This design was run with modified .lib files in place of the original ASAP7 PDK's. Gate delays, capacitances and power were changed (see the excerpt below), so these are not the results of the original ASAP7. The PDK's .lef, .gds and wire RC files are unchanged.

## config.mk

```make
export PLATFORM = asap7
export DESIGN_NAME = sat_block_accumulator
export DESIGN_NICKNAME = d
export VERILOG_FILES = /design/src/rtl/sat_acc_pkg.sv /design/src/rtl/sat_add.sv /design/src/rtl/sat_block_accumulator.sv
export SDC_FILE = /design/constraint.sdc
export NUM_CORES = 1
export LEC_CHECK = 0
export BUFFER_PORTS_ARGS = -buffer_cell BUFx2_ASAP7_75t_R
export CAP_MARGIN = 20
export CORE_UTILIZATION = 40
export CORNER = TC
export DETAILED_ROUTE_END_ITERATION = 12
export GPL_TIMING_DRIVEN = 0
export PLACE_DENSITY_LB_ADDON = 0.08
export SYNTH_ARGS = -nofsm -noshare
export SYNTH_HDL_FRONTEND = slang
export SYNTH_SLANG_ARGS = --single-unit
export TC_NLDM_LIB_FILES = /design/modified/asap7sc7p5t_AO_RVT_TT_nldm_211120.lib /design/modified/asap7sc7p5t_INVBUF_RVT_TT_nldm_220122.lib /design/modified/asap7sc7p5t_OA_RVT_TT_nldm_211120.lib /design/modified/asap7sc7p5t_SIMPLE_RVT_TT_nldm_211120.lib /design/modified/asap7sc7p5t_SEQ_RVT_TT_nldm_220123.lib
```

## constraint.sdc

```tcl
# times in ps, capacitances in fF
create_clock -name clk -period 840 [get_ports clk]
set_input_delay 84 -clock clk [delete_from_list [all_inputs] [get_ports clk]]
set_output_delay 84 -clock clk [all_outputs]
set_load 0.5 [all_outputs]
```

## src/rtl/sat_acc_pkg.sv

```systemverilog
// -----------------------------------------------------------------------------
// sat_acc_pkg
// Shared types and helpers for the saturating block accumulator.
//   state_t  : block controller state (ACC collects samples, HOLD presents result)
//   sat_max  : most positive two's-complement value for a given width
//   sat_min  : most negative two's-complement value for a given width
//   add_ovf  : signed-add overflow predicate from operand and result sign bits
// The saturation constants are returned MAX_W bits wide; callers keep the low
// 'width' bits, which makes the helpers usable for any width up to MAX_W.
// -----------------------------------------------------------------------------
package sat_acc_pkg;

  typedef enum logic [0:0] {
    ACC  = 1'b0,
    HOLD = 1'b1
  } state_t;

  localparam int unsigned MAX_W = 64;

  function automatic logic [MAX_W-1:0] sat_max(input int unsigned width);
    return (64'd1 << (width - 32'd1)) - 64'd1;
  endfunction

  // Low 'width' bits of the inverted maximum are 1000...0, the most negative value.
  function automatic logic [MAX_W-1:0] sat_min(input int unsigned width);
    return ~sat_max(width);
  endfunction

  // Overflow only when both operands share a sign and the result sign differs.
  function automatic logic add_ovf(input logic a_msb,
                                   input logic b_msb,
                                   input logic sum_msb);
    return (a_msb == b_msb) && (sum_msb != a_msb);
  endfunction

endpackage

```

## src/rtl/sat_add.sv

```systemverilog
// -----------------------------------------------------------------------------
// sat_add
// Combinational two's-complement adder that clamps instead of wrapping.
//   a, b : signed operands (WIDTH)
//   sum  : a + b, clamped to [SAT_MIN, SAT_MAX] (WIDTH)
//   ovf  : 1 when the clamp was applied
// -----------------------------------------------------------------------------
module sat_add
  import sat_acc_pkg::*;
#(
  parameter int unsigned WIDTH = 8
) (
  input  logic [WIDTH-1:0] a,
  input  logic [WIDTH-1:0] b,
  output logic [WIDTH-1:0] sum,
  output logic             ovf
);

  localparam logic [MAX_W-1:0] SAT_MAX_W = sat_max(WIDTH);
  localparam logic [MAX_W-1:0] SAT_MIN_W = sat_min(WIDTH);
  localparam logic [WIDTH-1:0] SAT_MAX   = SAT_MAX_W[WIDTH-1:0];
  localparam logic [WIDTH-1:0] SAT_MIN   = SAT_MIN_W[WIDTH-1:0];

  logic [WIDTH-1:0] raw_s;

  assign raw_s = a + b;

  // Detect overflow and clamp toward the sign of the operands.
  always_comb begin
    ovf = add_ovf(a[WIDTH-1], b[WIDTH-1], raw_s[WIDTH-1]);
    if (ovf) begin
      if (a[WIDTH-1]) begin
        sum = SAT_MIN;
      end else begin
        sum = SAT_MAX;
      end
    end else begin
      sum = raw_s;
    end
  end

endmodule

```

## src/rtl/sat_block_accumulator.sv

```systemverilog
// -----------------------------------------------------------------------------
// sat_block_accumulator
// Sums COUNT signed samples per block with per-sample saturation and presents
// one result per block with a sticky overflow flag and an overflow count.
//   clk, rst     : rising-edge clock, synchronous active-high reset
//   in_valid     : sample on in_data is valid
//   in_ready     : block accepts a sample this cycle (ACC state, not in reset)
//   in_data      : signed sample (WIDTH)
//   out_valid    : block result is presented (HOLD state)
//   out_ready    : sink takes the result
//   out_sum      : saturated block sum (WIDTH)
//   out_ovf      : at least one saturation event in the block
//   out_ovf_cnt  : number of saturation events in the block (CW)
// The HOLD->ACC transition costs one cycle, so a block takes COUNT+1 cycles
// minimum.
// -----------------------------------------------------------------------------
module sat_block_accumulator
  import sat_acc_pkg::*;
#(
  parameter  int unsigned WIDTH = 8,
  parameter  int unsigned COUNT = 4,
  localparam int unsigned CW    = $clog2(COUNT + 1)
) (
  input  logic             clk,
  input  logic             rst,
  input  logic             in_valid,
  output logic             in_ready,
  input  logic [WIDTH-1:0] in_data,
  output logic             out_valid,
  input  logic             out_ready,
  output logic [WIDTH-1:0] out_sum,
  output logic             out_ovf,
  output logic [CW-1:0]    out_ovf_cnt
);

  localparam logic [CW-1:0] LAST_IDX = CW'(COUNT - 1);

  state_t           state_q, state_d;
  logic [WIDTH-1:0] acc_q, acc_d;
  logic [CW-1:0]    cnt_q, cnt_d;
  logic [CW-1:0]    ovf_cnt_q, ovf_cnt_d;
  logic [WIDTH-1:0] out_sum_q, out_sum_d;
  logic             out_ovf_q, out_ovf_d;
  logic [CW-1:0]    out_ovf_cnt_q, out_ovf_cnt_d;

  logic [WIDTH-1:0] add_sum_s;
  logic             add_ovf_s;
  logic             in_ready_s;
  logic             accept_s;

  sat_add #(
    .WIDTH (WIDTH)
  ) u_sat_add (
    .a   (acc_q),
    .b   (in_data),
    .sum (add_sum_s),
    .ovf (add_ovf_s)
  );

  // in_ready depends only on state and rst, never on in_valid.
  assign in_ready_s  = (state_q == ACC) && !rst;
  assign accept_s    = in_valid && in_ready_s;

  assign in_ready    = in_ready_s;
  assign out_valid   = (state_q == HOLD);
  assign out_sum     = out_sum_q;
  assign out_ovf     = out_ovf_q;
  assign out_ovf_cnt = out_ovf_cnt_q;

  // Next-state logic for the accumulator and the result registers.
  always_comb begin
    state_d       = state_q;
    acc_d         = acc_q;
    cnt_d         = cnt_q;
    ovf_cnt_d     = ovf_cnt_q;
    out_sum_d     = out_sum_q;
    out_ovf_d     = out_ovf_q;
    out_ovf_cnt_d = out_ovf_cnt_q;
    case (state_q)
      ACC: begin
        if (accept_s) begin
          acc_d     = add_sum_s;
          cnt_d     = cnt_q + CW'(1);
          ovf_cnt_d = ovf_cnt_q + CW'(add_ovf_s);
          // The last sample of the block publishes the result on the same edge.
          if (cnt_q == LAST_IDX) begin
            out_sum_d     = add_sum_s;
            out_ovf_cnt_d = ovf_cnt_d;
            out_ovf_d     = (ovf_cnt_d != '0);
            state_d       = HOLD;
          end else begin
            state_d = ACC;
          end
        end else begin
          state_d = ACC;
        end
      end
      HOLD: begin
        if (out_ready) begin
          state_d   = ACC;
          acc_d     = '0;
          cnt_d     = '0;
          ovf_cnt_d = '0;
        end else begin
          state_d = HOLD;
        end
      end
      default: begin
        state_d   = ACC;
        acc_d     = '0;
        cnt_d     = '0;
        ovf_cnt_d = '0;
      end
    endcase
  end

  // State and datapath registers with synchronous reset.
  always_ff @(posedge clk) begin
    if (rst) begin
      state_q       <= ACC;
      acc_q         <= '0;
      cnt_q         <= '0;
      ovf_cnt_q     <= '0;
      out_sum_q     <= '0;
      out_ovf_q     <= 1'b0;
      out_ovf_cnt_q <= '0;
    end else begin
      state_q       <= state_d;
      acc_q         <= acc_d;
      cnt_q         <= cnt_d;
      ovf_cnt_q     <= ovf_cnt_d;
      out_sum_q     <= out_sum_d;
      out_ovf_q     <= out_ovf_d;
      out_ovf_cnt_q <= out_ovf_cnt_d;
    end
  end

endmodule

```

## asap7_excerpts/config.mk

```make
# Some lines of asap7/config.mk
# A value set with ?= is a default, which the design's own settings replace.
export DONT_USE_CELLS          = *x1p*_ASAP7* *xp*_ASAP7*
export DONT_USE_CELLS          += SDF* ICG*
export MIN_ROUTING_LAYER       ?= M2
export MIN_CLK_ROUTING_LAYER   ?= M4
export MAX_ROUTING_LAYER       ?= M7
```

## asap7_excerpts/tech.lef

```lef
# Some lines of asap7/lef/asap7_tech_1x_201209.lef
LAYER M1
  TYPE ROUTING ;
  DIRECTION VERTICAL ;
  PITCH 0.036 ;
  WIDTH 0.018 ;
END M1
LAYER M2
  TYPE ROUTING ;
  DIRECTION HORIZONTAL ;
  WIDTH 0.018 ;
  PITCH 0.045 0.036 ;
END M2
LAYER M3
  TYPE ROUTING ;
  DIRECTION VERTICAL ;
  PITCH 0.036 ;
  WIDTH 0.018 ;
END M3
LAYER M4
  TYPE ROUTING ;
  DIRECTION HORIZONTAL ;
  PITCH 0.048 ;
  WIDTH 0.024 ;
END M4
LAYER M5
  TYPE ROUTING ;
  DIRECTION VERTICAL ;
  PITCH 0.048 ;
  WIDTH 0.024 ;
END M5
LAYER M6
  TYPE ROUTING ;
  DIRECTION HORIZONTAL ;
  PITCH 0.064 ;
  WIDTH 0.032 ;
END M6
LAYER M7
  TYPE ROUTING ;
  DIRECTION VERTICAL ;
  PITCH 0.064 ;
  WIDTH 0.032 ;
  TYPE ROUTING ;
  DIRECTION VERTICAL ;
END M7
# Some lines of asap7/lef/asap7sc7p5t_28_R_1x_220121a.lef
SITE asap7sc7p5t
  CLASS CORE ;
  SIZE 0.054 BY 0.270 ;
END asap7sc7p5t
```

## asap7_excerpts/setRC.tcl

```tcl
# Some lines of asap7/setRC.tcl
# Resistance in kohm and capacitance in fF, per um of wire. Final timing uses extracted values instead.
set_layer_rc -layer M2 -resistance 4.62311E-02 -capacitance 1.84542E-01
set_layer_rc -layer M3 -resistance 3.63251E-02 -capacitance 1.53955E-01
set_layer_rc -layer M4 -resistance 2.03083E-02 -capacitance 1.89434E-01
set_layer_rc -layer M5 -resistance 1.93005E-02 -capacitance 1.71593E-01
set_layer_rc -layer M6 -resistance 1.18619E-02 -capacitance 1.76146E-01
set_layer_rc -layer M7 -resistance 1.25311E-02 -capacitance 1.47030E-01
set_wire_rc -signal -resistance 3.23151E-02 -capacitance 1.73323E-01
set_wire_rc -clock -resistance 5.13971E-02 -capacitance 1.44549E-01
```

## asap7_excerpts/modified/cells.lib

```liberty
/* modified .lib: these are not the original PDK's values */
/* Excerpt of the modified library that the flow read. Cells: for some kinds of gate, the type with
   the most total area after synthesis of run 1. Some cells of the worst setup path after synthesis
   of run 1 are included. Delay tables are given for some arcs of that path, cut to the rows and
   columns near its slews and loads. Of an arc's conditions, only those that set its delay on the
   path are kept. The other tables are samples, cut to their first index points. All files have the
   units and conditions of the first. Other cells, attributes and tables are omitted. */
/* /design/modified/asap7sc7p5t_AO_RVT_TT_nldm_211120.lib (modified) */
library (asap7sc7p5t_AO_RVT_TT_nldm_211120) {
  delay_model : table_lookup;
  capacitive_load_unit (1,ff);
  leakage_power_unit : "1pW";
  time_unit : "1ps";
  voltage_unit : "1V";
  nom_voltage : 0.7;
  lu_table_template (delay_template_7x7_x1) {
    variable_1 : input_net_transition;
    variable_2 : total_output_net_capacitance;
  }
  power_lut_template (power_template_7x7_x1) {
    variable_1 : input_transition_time;
    variable_2 : total_output_net_capacitance;
  }
  cell (AO32x1_ASAP7_75t_R) {
    area : 0.11664;
    pin (Y) {
      direction : output;
      function : "(A1 * A2 * A3) + (B1 * B2)";
      max_capacitance : 46.08;
      timing () {
        related_pin : "A2";
        timing_sense : positive_unate;
        timing_type : combinational;
        when : "(A1 * A3 * B1 * !B2)";
        cell_fall (delay_template_7x7_x1) {
          index_1 ("10, 20, 40");
          index_2 ("0.72, 1.44");
          values ( \
            "36.5812, 40.8407", \
            "39.8088, 44.0855", \
            "46.1305, 50.4179" \
          );
        }
      }
    }
    pin (A1) {
      direction : input;
      capacitance : 0.457183;
    }
    pin (A2) {
      direction : input;
      capacitance : 0.379354;
    }
    pin (A3) {
      direction : input;
      capacitance : 0.423448;
    }
    pin (B1) {
      direction : input;
      capacitance : 0.403176;
    }
    pin (B2) {
      direction : input;
      capacitance : 0.365031;
    }
  }
  cell (AOI211x1_ASAP7_75t_R) {
    area : 0.17496;
    leakage_power () {
      value : 178.839;
    }
    pin (Y) {
      direction : output;
      function : "(!A1 * !B * !C) + (!A2 * !B * !C)";
      max_capacitance : 46.08;
      internal_power () {
        related_pin : "C";
        when : "(!A1 * !A2 * !B)";
        rise_power (power_template_7x7_x1) {
          index_1 ("5, 10");
          index_2 ("0.72, 1.44, 2.88");
          values ( \
            "0.27806, 0.281709, 0.2849", \
            "0.271259, 0.274781, 0.280101" \
          );
        }
      }
    }
    pin (A1) {
      direction : input;
      capacitance : 0.74743;
    }
    pin (A2) {
      direction : input;
      capacitance : 0.823603;
    }
    pin (B) {
      direction : input;
      capacitance : 0.801412;
    }
    pin (C) {
      direction : input;
      capacitance : 0.877413;
    }
  }
}
/* /design/modified/asap7sc7p5t_INVBUF_RVT_TT_nldm_220122.lib (modified) */
library (asap7sc7p5t_INVBUF_RVT_TT_nldm_211120) {
  lu_table_template (delay_template_7x7_x1) {
    variable_1 : input_net_transition;
    variable_2 : total_output_net_capacitance;
  }
  cell (BUFx2_ASAP7_75t_R) {
    area : 0.0729;
    leakage_power () {
      value : 274.216;
    }
    pin (Y) {
      direction : output;
      function : "A";
      max_capacitance : 92.16;
    }
    pin (A) {
      direction : input;
      capacitance : 0.400709;
    }
  }
  cell (BUFx3_ASAP7_75t_R) {
    area : 0.08748;
    pin (Y) {
      direction : output;
      function : "A";
      max_capacitance : 92.16;
      timing () {
        related_pin : "A";
        timing_sense : positive_unate;
        timing_type : combinational;
        cell_fall (delay_template_7x7_x1) {
          index_1 ("10, 20");
          index_2 ("1.44, 2.88");
          values ( \
            "12.4664, 13.9852", \
            "14.9753, 16.4808" \
          );
        }
      }
    }
    pin (A) {
      direction : input;
      capacitance : 0.472193;
    }
  }
  cell (INVx1_ASAP7_75t_R) {
    area : 0.04374;
    leakage_power () {
      value : 74.1803;
    }
    pin (Y) {
      direction : output;
      function : "!A";
      max_capacitance : 46.08;
      timing () {
        related_pin : "A";
        timing_sense : negative_unate;
        timing_type : combinational;
        cell_rise (delay_template_7x7_x1) {
          index_1 ("5, 10, 20");
          index_2 ("0.72, 1.44, 2.88");
          values ( \
            "4.90408, 6.98729, 11.0586", \
            "6.17655, 8.24729, 12.2922", \
            "8.23117, 10.8407, 15.0269" \
          );
        }
      }
    }
    pin (A) {
      direction : input;
      capacitance : 0.471145;
    }
  }
}
/* /design/modified/asap7sc7p5t_OA_RVT_TT_nldm_211120.lib (modified) */
library (asap7sc7p5t_OA_RVT_TT_nldm_211120) {
  lu_table_template (delay_template_7x7_x1) {
    variable_1 : input_net_transition;
    variable_2 : total_output_net_capacitance;
  }
  cell (OA211x2_ASAP7_75t_R) {
    area : 0.11664;
    pin (Y) {
      direction : output;
      function : "(A1 * B * C) + (A2 * B * C)";
      max_capacitance : 92.16;
      timing () {
        related_pin : "C";
        timing_sense : positive_unate;
        timing_type : combinational;
        when : "(A1 * A2 * B)";
        cell_fall (delay_template_7x7_x1) {
          index_1 ("20, 40, 80");
          index_2 ("1.44, 2.88, 5.76");
          values ( \
            "55.5773, 60.9551, 69.4166", \
            "65.7017, 71.0716, 79.5849", \
            "84.6005, 90.0578, 98.5863" \
          );
        }
      }
    }
    pin (A1) {
      direction : input;
      capacitance : 0.483211;
    }
    pin (A2) {
      direction : input;
      capacitance : 0.511739;
    }
    pin (B) {
      direction : input;
      capacitance : 0.389874;
    }
    pin (C) {
      direction : input;
      capacitance : 0.400409;
    }
  }
  cell (OA21x2_ASAP7_75t_R) {
    area : 0.10206;
    leakage_power () {
      value : 275.624;
    }
    pin (Y) {
      direction : output;
      function : "(A1 * B) + (A2 * B)";
      max_capacitance : 92.16;
    }
    pin (A1) {
      direction : input;
      capacitance : 0.549137;
    }
    pin (A2) {
      direction : input;
      capacitance : 0.579042;
    }
    pin (B) {
      direction : input;
      capacitance : 0.566927;
    }
  }
}
/* /design/modified/asap7sc7p5t_SIMPLE_RVT_TT_nldm_211120.lib (modified) */
library (asap7sc7p5t_SIMPLE_RVT_TT_nldm_211120) {
  lu_table_template (delay_template_7x7_x1) {
    variable_1 : input_net_transition;
    variable_2 : total_output_net_capacitance;
  }
  power_lut_template (power_template_7x7_x1) {
    variable_1 : input_transition_time;
    variable_2 : total_output_net_capacitance;
  }
  cell (AND2x2_ASAP7_75t_R) {
    area : 0.08748;
    leakage_power () {
      value : 242.653;
    }
    pin (Y) {
      direction : output;
      function : "(A * B)";
      max_capacitance : 92.16;
      timing () {
        related_pin : "A";
        timing_sense : positive_unate;
        timing_type : combinational;
        cell_rise (delay_template_7x7_x1) {
          index_1 ("5, 10");
          index_2 ("1.44, 2.88, 5.76");
          values ( \
            "16.0897, 19.0566, 24.2114", \
            "17.0927, 20.0506, 25.2252" \
          );
        }
      }
    }
    pin (A) {
      direction : input;
      capacitance : 0.352828;
    }
    pin (B) {
      direction : input;
      capacitance : 0.384215;
    }
  }
  cell (MAJx2_ASAP7_75t_R) {
    area : 0.13122;
    leakage_power () {
      value : 318.558;
    }
    pin (Y) {
      direction : output;
      function : "(A * B) + (A * C) + (B * C)";
      max_capacitance : 92.16;
      timing () {
        related_pin : "A";
        timing_sense : positive_unate;
        timing_type : combinational;
        cell_rise (delay_template_7x7_x1) {
          index_1 ("5, 10, 20");
          index_2 ("1.44, 2.88, 5.76");
          values ( \
            "20.9342, 24.649, 30.9563", \
            "22.3593, 26.0666, 32.3736", \
            "25.4841, 29.1769, 35.4831" \
          );
        }
      }
    }
    pin (A) {
      direction : input;
      capacitance : 0.490047;
    }
    pin (B) {
      direction : input;
      capacitance : 0.924722;
    }
    pin (C) {
      direction : input;
      capacitance : 0.786388;
    }
  }
  cell (NAND2x1_ASAP7_75t_R) {
    area : 0.08748;
    leakage_power () {
      value : 135.941;
    }
    pin (Y) {
      direction : output;
      function : "(!A) + (!B)";
      max_capacitance : 46.08;
      timing () {
        related_pin : "A";
        timing_sense : negative_unate;
        timing_type : combinational;
        cell_rise (delay_template_7x7_x1) {
          index_1 ("5, 10");
          index_2 ("0.72, 1.44, 2.88");
          values ( \
            "11.2073, 14.4086, 20.6526", \
            "13.0599, 16.3663, 22.5895" \
          );
        }
      }
    }
    pin (A) {
      direction : input;
      capacitance : 0.663423;
    }
    pin (B) {
      direction : input;
      capacitance : 0.663522;
    }
  }
  cell (NOR2x1_ASAP7_75t_R) {
    area : 0.08748;
    leakage_power () {
      value : 109.144;
    }
    pin (Y) {
      direction : output;
      function : "(!A * !B)";
      max_capacitance : 46.08;
      timing () {
        related_pin : "A";
        timing_sense : negative_unate;
        timing_type : combinational;
        cell_rise (delay_template_7x7_x1) {
          index_1 ("5, 10");
          index_2 ("0.72, 1.44");
          values ( \
            "9.59102, 12.4904", \
            "11.1448, 14.0671" \
          );
        }
      }
    }
    pin (A) {
      direction : input;
      capacitance : 0.89121;
    }
    pin (B) {
      direction : input;
      capacitance : 0.90529;
    }
  }
  cell (OR2x2_ASAP7_75t_R) {
    area : 0.08748;
    leakage_power () {
      value : 196.744;
    }
    pin (Y) {
      direction : output;
      function : "(A) + (B)";
      max_capacitance : 92.16;
      timing () {
        related_pin : "A";
        timing_sense : positive_unate;
        timing_type : combinational;
        cell_rise (delay_template_7x7_x1) {
          index_1 ("5, 10, 20");
          index_2 ("1.44, 2.88");
          values ( \
            "12.8962, 15.2477", \
            "14.1258, 16.4884", \
            "16.4729, 18.8051" \
          );
        }
      }
    }
    pin (A) {
      direction : input;
      capacitance : 0.496583;
    }
    pin (B) {
      direction : input;
      capacitance : 0.510349;
    }
  }
  cell (XNOR2x2_ASAP7_75t_R) {
    area : 0.16038;
    leakage_power () {
      value : 432.863;
    }
    pin (Y) {
      direction : output;
      function : "(A * B) + (!A * !B)";
      max_capacitance : 92.16;
      timing () {
        related_pin : "A";
        timing_sense : positive_unate;
        timing_type : combinational;
        when : "B";
        cell_rise (delay_template_7x7_x1) {
          index_1 ("5, 10");
          index_2 ("1.44, 2.88, 5.76");
          values ( \
            "25.6957, 30.0322, 37.4794", \
            "27.0505, 31.3865, 38.8352" \
          );
        }
      }
      internal_power () {
        related_pin : "B";
        when : "!A";
        rise_power (power_template_7x7_x1) {
          index_1 ("5, 10");
          index_2 ("1.44, 2.88");
          values ( \
            "0.60232, 0.611961", \
            "0.59745, 0.606691" \
          );
        }
      }
    }
    pin (A) {
      direction : input;
      capacitance : 0.729491;
    }
    pin (B) {
      direction : input;
      capacitance : 0.705261;
    }
  }
}
/* /design/modified/asap7sc7p5t_SEQ_RVT_TT_nldm_220123.lib (modified) */
library (asap7sc7p5t_SEQ_RVT_TT_nldm_220123) {
  lu_table_template (delay_template_7x7) {
    variable_1 : input_net_transition;
    variable_2 : total_output_net_capacitance;
  }
  power_lut_template (passive_power_template_7x1) {
    variable_1 : input_transition_time;
  }
  cell (DFFHQNx1_ASAP7_75t_R) {
    area : 0.2916;
    leakage_power () {
      value : 470.961;
    }
    pin (QN) {
      direction : output;
      function : "IQN";
      max_capacitance : 46.08;
      timing () {
        related_pin : "CLK";
        timing_sense : non_unate;
        timing_type : rising_edge;
        cell_fall (delay_template_7x7) {
          index_1 ("5, 10, 20");
          index_2 ("2.88, 5.76");
          values ( \
            "74.86, 90.6414", \
            "77.0675, 92.8494", \
            "81.222, 97.0078" \
          );
        }
      }
    }
    pin (CLK) {
      direction : input;
      capacitance : 0.43201;
      internal_power () {
        when : "(!D * !QN)";
        fall_power (passive_power_template_7x1) {
          index_1 ("5, 10");
          values ( \
            "0.625482, 0.621741" \
          );
        }
      }
    }
    pin (D) {
      direction : input;
      capacitance : 0.508528;
    }
    ff (IQN,IQNN) {
      clocked_on : "CLK";
      next_state : "!D";
    }
  }
}
```

Results with the modified .lib:
Word-level counts from Yosys, hierarchy flattened
Cells that the tools add are included.

storage, ports and cells
  bits in registers = 27
  input port bits = 12
  output and inout port bits = 14
  logic and storage cells = 37

cells by class
  $add $sub $neg = 3
  equality and inequality tests = 5
  muxes and demuxes = 14
  bitwise gates (word level) = 1
  reduce and logical (&&, ||, !) cells = 7

operator list
  cell                 count
  $mux 8               4
  $pmux 8 s2           1
  $pmux 3 s2           2
  $mux 3               3
  $add 8x8->8          1
  $ne 2x2->1 const B   2
  $add 3x1->3          1
  $add 3x1->3 const B  1
  $eq 3x2->1 const B   1
  $logic_and 1x1->1    3
  $mux 1               3
  $reduce_and 3->1     1
  $reduce_bool 3->1    1
  $pmux 1 s2           1
  $reduce_and 2->1     1
  $eq 1x1->1           1
  $logic_not 1->1      1
  $ne 1x1->1           1
  $not 1->1            1

Longest topological paths before layout
Gate-level depths: netlist of run 1.

  depth in word-level cells = 6
  gate-level depth with buffers = 10
  depth with buffers taken out = 10

By module
Synthesis of run 1 repeated with hierarchy kept, for this count alone.

second synthesis, totals
  cells, all modules = 189
  area, all modules = 23.663 µm²

modules (own cells, without submodules)
  module                 times used  cells each  area an instance (µm²)  seq. area each (µm²)
  sat_block_accumulator  1           137         17.452                  7.873
  sat_add                1           52          6.211                   0.000

Worst setup path after synthesis of run 1
OpenSTA, ideal clock, no wires.

  path kind = register to register
  start point = register acc_q[1]
  end point = register out_ovf_q, in the netlist out_ovf
  library setup time = 5.8 ps
  arrival time = 406.7 ps
  data required time = 834.2 ps
  slack = 427.5 ps
  cell stages (with the launch flop) = 8
  path buffers = 1
  period minus slack after synthesis = 412.5 ps
  cell sequence = DFFHQNx1 OA211x2 AOI211x1 AOI221x1 AO32x1 AO32x1 AO32x1 BUFx3

between the ends
  word-level cells in the longest chain between the ends = 5

ends and longest elaborated chain
  element                 line                          RTL
  from (decl)             sat_block_accumulator.sv:39   logic [WIDTH-1:0] acc_q, acc_d;
  from (signal assigned)  sat_block_accumulator.sv:121  acc_q <= '0;
  from (signal assigned)  sat_block_accumulator.sv:129  acc_q <= acc_d;
  $add 8x8->8             sat_add.sv:26                 assign raw_s = a + b;
  $ne 1x1->1              sat_acc_pkg.sv:33             return (a_msb == b_msb) && (sum_msb != a_msb);
  $logic_and 1x1->1       sat_acc_pkg.sv:33
  $add 3x1->3             sat_block_accumulator.sv:84   ovf_cnt_d = ovf_cnt_q + CW'(add_ovf_s);
  $reduce_bool 3->1       sat_block_accumulator.sv:89   out_ovf_d = (ovf_cnt_d != '0);
  to (signal assigned)    sat_block_accumulator.sv:133  out_ovf_q <= out_ovf_d;
  to (decl)               sat_block_accumulator.sv:43   logic out_ovf_q, out_ovf_d;

Every way passes these cells.
A chain may end at the register's enable or synchronous reset.

Final worst setup path of run 1
Ends and elaborated chain as after synthesis.

Use of the excerpt's cells after synthesis of run 1
cells by type
  cell              count  total area (µm²)
  DFFHQNx1          27     7.873
  XNOR2x2           10     1.604
  AOI211x1          8      1.400
  INVx1             30     1.312
  OA21x2            12     1.225
  AND2x2            11     0.962
  NOR2x1            10     0.875
  BUFx2             10     0.729
  AO32x1            6      0.700
  OR2x2             8      0.700
  MAJx2             4      0.525
  OA211x2           4      0.467
  NAND2x1           4      0.350
  BUFx3             1      0.087
  other types (20)  47     5.861
  all cells         192    24.669

Worst setup path after synthesis of run 1, arc by arc
OpenSTA, ideal clock, no wires.

start of the path
  path kind = register to register
  clock arrival at the launching flip-flop = 0.0 ps

arc by arc
  cell      pins       edges         input transition (ps)  load (fF)  arc delay (ps)  arrival at the output (ps)
  DFFHQNx1  CLK to QN  rise to fall  0.0                    3.60       76.6            76.6
  OA211x2   C to Y     fall to fall  50.2                   0.88       68.4            145.0
  AOI211x1  C to Y     fall to rise  18.5                   4.01       44.0            189.0
  AOI221x1  B2 to Y    rise to fall  77.6                   3.07       53.4            242.4
  AO32x1    B1 to Y    fall to fall  70.3                   3.43       72.3            314.7
  AO32x1    A2 to Y    fall to fall  37.5                   0.40       43.5            358.2
  AO32x1    B1 to Y    fall to fall  12.4                   0.47       36.3            394.5
  BUFx3     A to Y     fall to fall  12.9                   0.51       12.2            406.7

end of the path
  arrival time = 406.7 ps
  data required time = 834.2 ps
  slack = 427.5 ps

Results with the modified .lib:
==> results of run 1 <==
==> worst min path at each step <==
stage	start	to	slack, ps	cells after the start
finish	rst	cnt_q[2]$_SDFFE_PP0P_	69	3
global route	rst	cnt_q[2]$_SDFFE_PP0P_	68	3
CTS	rst	cnt_q[2]$_SDFFE_PP0P_	68	3
detailed placement	out_sum[2]$_SDFFE_PP0P_	out_sum[2]$_SDFFE_PP0P_	74	1
global placement	out_sum[0]$_SDFFE_PP0P_	out_sum[0]$_SDFFE_PP0P_	74	1
floorplan	out_sum[2]$_SDFFE_PP0P_	out_sum[2]$_SDFFE_PP0P_	71	1
==> cells in the mapped netlist, types with 4 or more instances <==
cell type / number / share of area [%]
XNOR2x2: 10 / 6.5
OA211x2: 4 / 1.9
BUFx2: 10 / 3.0
AND4x1: 4 / 1.7
OAI22x1: 7 / 4.1
INVx1: 30 / 5.3
DFFHQNx1: 27 / 32
MAJx2: 4 / 2.1
AOI211x1: 8 / 5.7
AND3x1: 4 / 1.4
AO21x1: 11 / 3.9
AO32x1: 6 / 2.8
NOR2x1: 10 / 3.5
OR2x2: 8 / 2.8
AND2x2: 11 / 3.9
OA21x2: 12 / 5.0
NAND2x1: 4 / 1.4
==> through the flow <==
stage,hold WS [ps],area [µm²],total power [W],utilization (%),cells
global placement,74.4,28.1,0.0000890,47.7,272
global route,67.5,28.4,0.000106,48.3,276
floorplan,70.9,24.7,0.0000846,-,192
detailed placement,74.1,28.1,0.0000892,47.7,272
CTS,68.4,28.4,0.000103,48.3,276
finish,68.6,28.4,0.000103,48.3,276
==> flip-flops by register name (all words and copies together) (netlist names) <==
| name | count |
|---|---|
| out_valid | 1 |
| cnt_q | 3 |
| out_ovf | 1 |
| out_sum | 8 |
| out_ovf_cnt | 3 |
| acc_q | 8 |
| ovf_cnt_q | 3 |
==> kinds of logic (layout without fill, tap and decap cells) <==
| family | count (synthesis) | count (layout) | share of synthesized area (%) |
|---|---|---|---|
| AOI/OAI and AO/OA | 58 | 58 | 30.0 |
| xor gates and xnor gates | 12 | 12 | 7.80 |
| adders and majority gates | 6 | 6 | 3.78 |
| buffers and inverters | 42 | 70 | 8.98 |
| DFF | 27 | 27 | 31.9 |
| and+or+nand+nor | 47 | 47 | 17.5 |
==> routing by layer <==
metal	vias to the layer above	part of all wire (%)	track usage (%)
M1	715	-	-
M2	951	40	13.3
M3	97	48	11.6
M4	17	8.0	1.79
M5	0	3.3	1.99
M6	0	0	0
M7	-	0	0
==> cell usage in the layout (no fill, tap or decap), types with 2 or more instances in the layout <==
| cell | Yosys | layout |
|---|---|---|
| AND3x1 | 4 | 4 |
| AOI21x1 | 2 | 2 |
| INVx1 | 30 | 30 |
| AO32x1 | 6 | 6 |
| OR2x2 | 8 | 8 |
| AND2x2 | 11 | 11 |
| MAJx2 | 4 | 4 |
| OA21x2 | 12 | 12 |
| DFFHQNx1 | 27 | 27 |
| AO21x1 | 11 | 11 |
| OR5x1 | 2 | 2 |
| XOR2x2 | 2 | 2 |
| BUFx2 | 10 | 37 |
| NAND2x1 | 4 | 4 |
| OAI22x1 | 7 | 7 |
| OA211x2 | 4 | 4 |
| OR3x1 | 2 | 2 |
| AOI211x1 | 8 | 8 |
| AND4x1 | 4 | 4 |
| NOR2x1 | 10 | 10 |
| XNOR2x2 | 10 | 10 |
| FAx1 | 2 | 2 |
==> worst max-delay path: stages, from the launching register on <==
cell and delay, ps:
DFFHQNx1 93, OA211x2 72, AOI211x1 51, AOI221x1 64
AO32x1 81, AO32x1 47, AO32x1 37, BUFx3 12
==> power groups by stage <==
stage | sequential (W) | clock, W | combinational [W]
3_5_place_dp | 0.0000503 | 0 | 0.0000389
3_3_place_gp | 0.0000502 | 0 | 0.0000388
5_1_grt | 0.0000486 | 0.0000168 | 0.0000406
2_1_floorplan | 0.0000498 | 0 | 0.0000348
6_report | 0.0000484 | 0.0000156 | 0.0000389
4_1_cts | 0.0000484 | 0.0000157 | 0.0000391
==> final cells by class <==
cell class | count | share of cell area, %
multi-input cells | 123 | 51.4
plain buffers | 11 | 2.88
clock inverters | 1 | 0.360
inverters | 31 | 4.93
well taps | 56 | 5.76
clock buffers | 3 | 0.771
flip-flops and latches | 27 | 27.7
repair buffers | 24 | 6.17
==> flow_summary.yaml, run 1 <==
detailed_routing:
  drtPass1Iterations: 2
  drt-total-wl_um: 461
  drt-wirelength-per-cell_um: 1.67
  wl_m4_um: 37
  wl_m3_um: 223
  via_count: 1780
  ant_nets: 0
  routed_via_density: 6.45
  drt_iter0_drc: 32
  drt-m2-wl_um: 185
  drc: 0
placed_design:
  hpwl_um: 362
  routabilityCongestion: 0.515
  io_buffer_count: 24
  dp_slack_ps: 389
synth:
  async_flop_share_pct: 0
  yosysSeqAreaShare_pct: 31.9
  syn_inst: 192
  syn-num-nets: 206
  ys_ff_latch: 27
  ys_types: 34
  ys.flop_type: "DFFHQNx1"
  synth-warning-count: 1
  synth.avg_cell_area_um2: 0.128
  syn_area_um2: 24.7
floorplan:
  coreArea_um2: 58.8
  die-height_um: 9.85
  start_util_pct: 42.0
  die_area_um2: 97.1
  row_count: 28
  die_w_um: 9.85
  io_pins: 26
cells_and_area:
  drive_gt1_share_pct: 43.6
  nets: 235
  final-seq-area_um2: 7.87
  multi_input_area_um2: 14.6
  antenna_cells: 0
  layout-area-overhead-vs-synth_pct: 15.0
  num-fill-cells: 342
clock_tree:
  clk_path_buf_depth: 2
  tritoncts: "built"
  cts-root-buf: "BUFx2"
  clkTransAtPathRegs_ps: 34
  cts_num_sinks: 27
  numCtsBuffers: 3
  cts.htree.levels: 1
  cts_setup_buffers: 0
  cts_resized: 0
  cts_hold_buf: 0
  clk_latency_ps: 35
global_routing:
  grt_max_degree: 17
  grt_pass1_vias: 1673
  grt_pass1_wl_um: 757
  grt_use_total_pct: 5.91
  grt_overflow: 0
sta:
  skew_ps: 4.45
  rsz0062_at_grt: "false"
  setup_viol: 0
  timing.fmax_ghz: 2.17
  fin_ws_ps: 379
  maxSlewViolCount: 0
  worst_pin_slew_ps: 98.1
  max_slew_margin_pct: 69.3
  final_hold_viol_count: 0
  final.min_clock_period_ps: 461
  fin_setup_tns_ps: 0
  fin_crit_sh_pct: 54.9
run:
  drv_cap: 0
worst_setup_path:
  crit_start: "acc_q[1]$_SDFFE_PP0P_"
  endpoint: "out_ovf$_SDFFE_PP0P_"
  required_ps: 875
  rr_endpoint: "out_ovf$_SDFFE_PP0P_"
  cp-start-kind: "flop"
  r2r_cells: 7
  rrSetupSlack_ps: 379
  path_max_fanout: 7
  path_class: "flop to flop"
  rr_startpoint: "acc_q[1]$_SDFFE_PP0P_"
  critPathArrivalTime_ps: 496
  end_kind: "flop"
pwr:
  ir_drop_mv: 0.768
  p_int_w: 0.0000720
  switchingPower_w: 0.0000308
  cellPowerDensity_nw_per_um2: 3630
  p_comb_share_pct: 37.8
  clock_power_share_pct: 15.1
  p_sw_share_pct: 29.9
  p_seq_share_pct: 47.0
  p_leak_nw: 43.4
hold_path:
  hold_class: "input pin to flop"
status:
  status: "finished, final reports clean"
(Power assumes the default switching activity.)
==> run 2: changes to the inputs <==
clock period = 480 ps   (was 840 ps; I/O delays follow)
Results with the modified .lib:
==> run 2 against run 1 <==
Against the previous run: via count rose by 1.3%; count of clock-buffer cells in the layout did not move; non-clock buffer count rose by 2; register-to-register slack got worse by 330 ps; clock skew rose by 0.49 ps; sequential power rose by 75%; routed wire length rose by 0.43%; clock power rose by 77%; die area did not move; maximum frequency rose by 7.2%; global-route usage did not move; largest cell class unchanged; largest power group unchanged; highest routed layer unchanged.
==> flow_summary.yaml, run 2 (synthesized netlist as in run 1, its figures left out) <==
worst_setup_path:
  path_cells: "OA211x2 > AOI211x1 > AO221x1 > AO32x1 > AO32x1 > AO32x1 > BUFx3"
  path_common_cell: "AO32x1"
  required_ps: 502
  worst_path_max_delay_cell: "DFFHQNx1"
  slowest_delay_ps: 93
  path_max_fanout: 7
  cp-start-kind: "flop"
  end_kind: "flop"
  cpLargestDelayFamily: "compound AO/OA/AOI/OAI gates"
  timing.critical_path.buf_inv: 1
  path_class: "flop to flop"
  critPathArrivalTime_ps: 452
status:
  status: "finished, final reports clean"
detailed_routing:
  via_count: 1804
  routed_via_density: 6.49
  drt-wirelength-per-cell_um: 1.67
  drt_iter0_drc: 29
  ant_nets: 0
  drc: 0
  drt-total-wl_um: 463
  drtPass1Iterations: 2
global_routing:
  grt_overflow: 0
  grt_max_degree: 17
  grt_pass1_vias: 1673
  grt_pass1_wl_um: 757
  grt_use_total_pct: 5.91
floorplan:
  row_count: 28
  die-height_um: 9.85
  coreArea_um2: 58.8
  die_w_um: 9.85
  io_pins: 26
  die_area_um2: 97.1
  start_util_pct: 42.0
run:
  drv_cap: 0
sta:
  fin_setup_tns_ps: 0
  final.min_clock_period_ps: 430
  worst_pin_slew_ps: 98.6
  final_hold_viol_count: 0
  max_slew_margin_pct: 69.2
  setup_viol: 0
  fin_crit_sh_pct: 89.6
  skew_ps: 4.95
  maxSlewViolCount: 0
  fin_ws_ps: 50.1
  rsz0062_at_grt: "false"
  timing.fmax_ghz: 2.33
placed_design:
  hpwl_um: 362
  routabilityCongestion: 0.515
  io_buffer_count: 24
  dp_slack_ps: 28.7
clock_tree:
  clk_path_buf_depth: 2
  tritoncts: "built"
  numCtsBuffers: 3
  cts_num_sinks: 27
  cts.htree.levels: 1
  clkTransAtPathRegs_ps: 35
  clk_latency_ps: 36
  cts-root-buf: "BUFx2"
cells_and_area:
  antenna_cells: 0
  finalCoreUtilization_pct: 48.6
  layout_common_cells: "37 x BUFx2, 30 x INVx1, 27 x DFFHQNx1"
  drive_gt1_share_pct: 44.1
  nets: 237
  layout-area-overhead-vs-synth_pct: 15.7
  final_common_cell: "BUFx2"
pwr:
  ir_drop_mv: 1.37
  cellPowerDensity_nw_per_um2: 6380
  p_leak_nw: 44.0
hold_path:
  hold_class: "input pin to flop"
==> run 2: changes by cell type in the layout (fill, tap and decap cells not counted) <==
cell	previous run	this run
BUFx3	1	3
==> run 2: stage by stage <==
step / instances / total power (W) / cell area [µm²] / hold slack, ps
2_1_floorplan: 192 / 0.000148 / 24.7 / 61.8
3_3_place_gp: 272 / 0.000156 / 28.1 / 74.4
3_5_place_dp: 272 / 0.000156 / 28.1 / 74.1
4_1_cts: 276 / 0.000181 / 28.4 / 32.4
5_1_grt: 278 / 0.000187 / 28.5 / 31.5
6_report: 278 / 0.000182 / 28.5 / 31.9
==> run 2: layout make-up <==
| type | count | area, µm² |
|---|---|---|
| well taps | 56 | 1.63 |
| fillers | 340 | 30.2 |
| repair buffers | 26 | 1.92 |
| clock buffers | 3 | 0.219 |
| inverters | 31 | 1.40 |
| multi-input cells | 123 | 14.6 |
| clock inverters | 1 | 0.102 |
| flip-flops and latches | 27 | 7.87 |
| plain buffers | 11 | 0.816 |
==> run 2: path summary, 6_finish.rpt <==
check                                  to  cells past startpoint                    start  slack (ps)
hold / removal      cnt_q[2]$_SDFFE_PP0P_                      3                      rst          32
setup / recovery     out_ovf$_SDFFE_PP0P_                      7    acc_q[1]$_SDFFE_PP0P_          50
setup reg to reg     out_ovf$_SDFFE_PP0P_                      7    acc_q[1]$_SDFFE_PP0P_          50
hold reg to reg   out_sum[2]$_SDFFE_PP0P_                      1  out_sum[2]$_SDFFE_PP0P_          73
==> run 2: power breakdown <==
part / switching (W) / internal [W] / total [W]
registers: 0.00000469 / 0.0000799 / 0.0000846
logic: 0.0000288 / 0.0000409 / 0.0000697
clock network: 0.0000211 / 0.00000652 / 0.0000276
total: 0.0000546 / 0.000127 / 0.000182
==> run 2: layer usage <==
metal  wire length, µm  GRT usage [%]
M4                  36           1.79
M2                 186           13.3
M3                 224           11.6
M5                  15           1.99
M6                   0              0
M7                   0              0
==> run 2: tightest hold or removal path, delay by kind of cell <==
kind	cells	cell delay (ps)
simple gates	1	21
buf+inv	2	24
==> run 2: what timing repair did <==
item,CTS,global route
setup buffers,0,2
resized for setup,0,0
hold buffers,0,0
setup endpoints to repair,0,1
==> run 3: changes to the inputs <==
BUFFER_PORTS_ARGS = unset   (was -buffer_cell BUFx2_ASAP7_75t_R)
DONT_BUFFER_PORTS = 1   (was unset)
Results with the modified .lib:
==> run 3 against run 2 <==
Against the previous run: cell count shrank 9.4%; critical endpoint unchanged; largest power group unchanged; highest routed layer unchanged; critical path depth stayed put; core utilization down 3.3 points; sequential cell count unchanged; first-iteration DRC count up 83%; combinational power down 5.2%; register-to-register slack got worse by 30 ps; global-route usage hardly changed; maximum frequency is 6.5% lower; clock skew down 1.4 ps; count of clock-buffer cells in the layout increased by 1; sequential power hardly changed.
==> flow_summary.yaml, run 3 (synthesized netlist as in run 1, its figures left out) <==
cells_and_area:
  drive_gt1_share_pct: 36.7
  antenna_cells: 0
  multi_input_area_um2: 14.6
  final-seq-area_um2: 7.87
  num-fill-cells: 309
  layout_common_cells: "30 x INVx1, 27 x DFFHQNx1, 13 x BUFx2"
  nets: 211
  final_common_cell: "INVx1"
  fin_cells: 252
  layout-area-overhead-vs-synth_pct: 7.92
sta:
  max_slew_margin_pct: 69.5
  fin_crit_sh_pct: 95.8
  setup_viol: 0
  worst_pin_slew_ps: 97.6
  skew_ps: 3.55
  maxSlewViolCount: 0
  final_hold_viol_count: 0
  timing.fmax_ghz: 2.17
  final.min_clock_period_ps: 460
  fin_setup_tns_ps: 0
  rsz0062_at_grt: "false"
detailed_routing:
  drt_iter0_drc: 53
  drt-wirelength-per-cell_um: 1.79
  routed_via_density: 6.59
  drtPass1Iterations: 3
  ant_nets: 0
  drc: 0
  drt-total-wl_um: 452
  via_count: 1661
clock_tree:
  clk_latency_ps: 33
  clk_path_buf_depth: 2
  cts_setup_buffers: 0
  cts_hold_buf: 0
  cts_num_sinks: 27
  cts_resized: 0
  cts-root-buf: "BUFx2"
  clkTransAtPathRegs_ps: 29
  numCtsBuffers: 3
  cts.htree.levels: 1
  tritoncts: "built"
pwr:
  clock_power_share_pct: 14.9
  p_comb_share_pct: 37.3
  switchingPower_w: 0.0000502
  p_int_w: 0.000127
  ir_drop_mv: 1.44
  p_seq_share_pct: 47.9
  p_leak_nw: 38.5
  cellPowerDensity_nw_per_um2: 6660
  p_sw_share_pct: 28.3
floorplan:
  die_area_um2: 97.1
  die_w_um: 9.85
  coreArea_um2: 58.8
  die-height_um: 9.85
  start_util_pct: 42.0
  row_count: 28
  io_pins: 26
global_routing:
  grt_pass1_wl_um: 739
  grt_use_total_pct: 5.87
  grt_pass1_vias: 1600
  grt_max_degree: 15
  grt_overflow: 0
worst_setup_path:
  critPathArrivalTime_ps: 492
  path_common_cell: "AO32x1"
  r2r_cells: 7
  cp_num_cells: 7
  path_class: "flop to flop"
  required_ps: 512
  end_kind: "flop"
  path_cells: "OA211x2 > AOI211x1 > AOI221x1 > AO32x1 > AO32x1 > AO32x1 > BUFx3"
  timing.critical_path.buf_inv: 1
  path_max_fanout: 7
  cpLargestDelayFamily: "compound AO/OA/AOI/OAI gates"
  cp-start-kind: "flop"
  slowest_delay_ps: 91
  worst_path_max_delay_cell: "DFFHQNx1"
hold_path:
  hold_class: "input pin to flop"
  holdPathStages: 2
placed_design:
  hpwl_um: 353
  dp.cells: 248
  io_buffer_count: 0
  routabilityCongestion: 0.529
run:
  drv_cap: 0
status:
  status: "finished, final reports clean"
[run 3: cell types whose count changed in the layout (fill, tap and decap cells not counted)]
cell	before	now
BUFx3	3	1
BUFx2	37	13
INVx5	1	0
BUFx4	0	1
[run 3: path summary, 6_finish.rpt]
kind	from	endpoint	slack, ps
worst max-delay path	acc_q[1]$_SDFFE_PP0P_	out_ovf$_SDFFE_PP0P_	20
worst min-delay path	rst	cnt_q[2]$_SDFFE_PP0P_	23
worst max register to register	acc_q[1]$_SDFFE_PP0P_	out_ovf$_SDFFE_PP0P_	20
worst min register to register	out_sum[0]$_SDFFE_PP0P_	out_sum[0]$_SDFFE_PP0P_	74
[run 3: power by group through the flow]
| stage | registers, W | clock network, W | logic (W) |
|---|---|---|---|
| 2_1_floorplan | 0.0000872 | 0 | 0.0000608 |
| 3_3_place_gp | 0.0000879 | 0 | 0.0000656 |
| 3_5_place_dp | 0.0000880 | 0 | 0.0000657 |
| 4_1_cts | 0.0000848 | 0.0000274 | 0.0000661 |
| 5_1_grt | 0.0000851 | 0.0000294 | 0.0000689 |
| 6_report | 0.0000848 | 0.0000263 | 0.0000661 |
[run 3: metrics by stage]
stage	util (%)	hold WS (ps)	cell area (µm²)	power [W]	setup WS (ps)
2_1_floorplan	-	61.8	24.7	0.000148	67.5
3_3_place_gp	44.7	68.8	26.3	0.000153	30.3
3_5_place_dp	44.7	69.4	26.3	0.000154	29.1
4_1_cts	45.3	23.9	26.6	0.000178	21.9
5_1_grt	45.3	23.5	26.6	0.000183	6.22
6_report	45.3	23.4	26.6	0.000177	20.2
[run 3: layer usage]
metal / wire, µm / part of all wire [%] / vias up / GRT usage (%)
M7: 0 / 0 / - / 0
M6: 0 / 0 / 0 / 0
M5: 21 / 4.6 / 0 / 2.21
M4: 41 / 9.1 / 16 / 2.58
M3: 214 / 47 / 80 / 11.7
M2: 174 / 38 / 898 / 12.1
M1: - / - / 667 / -
[run 3: final cells by class]
cell class,count,share of cell area (%)
clock buffer,4,1.20
inverter,31,5.26
buffer,11,3.07
multi-input combinational,123,54.8
sequential,27,29.6
tap,56,6.13
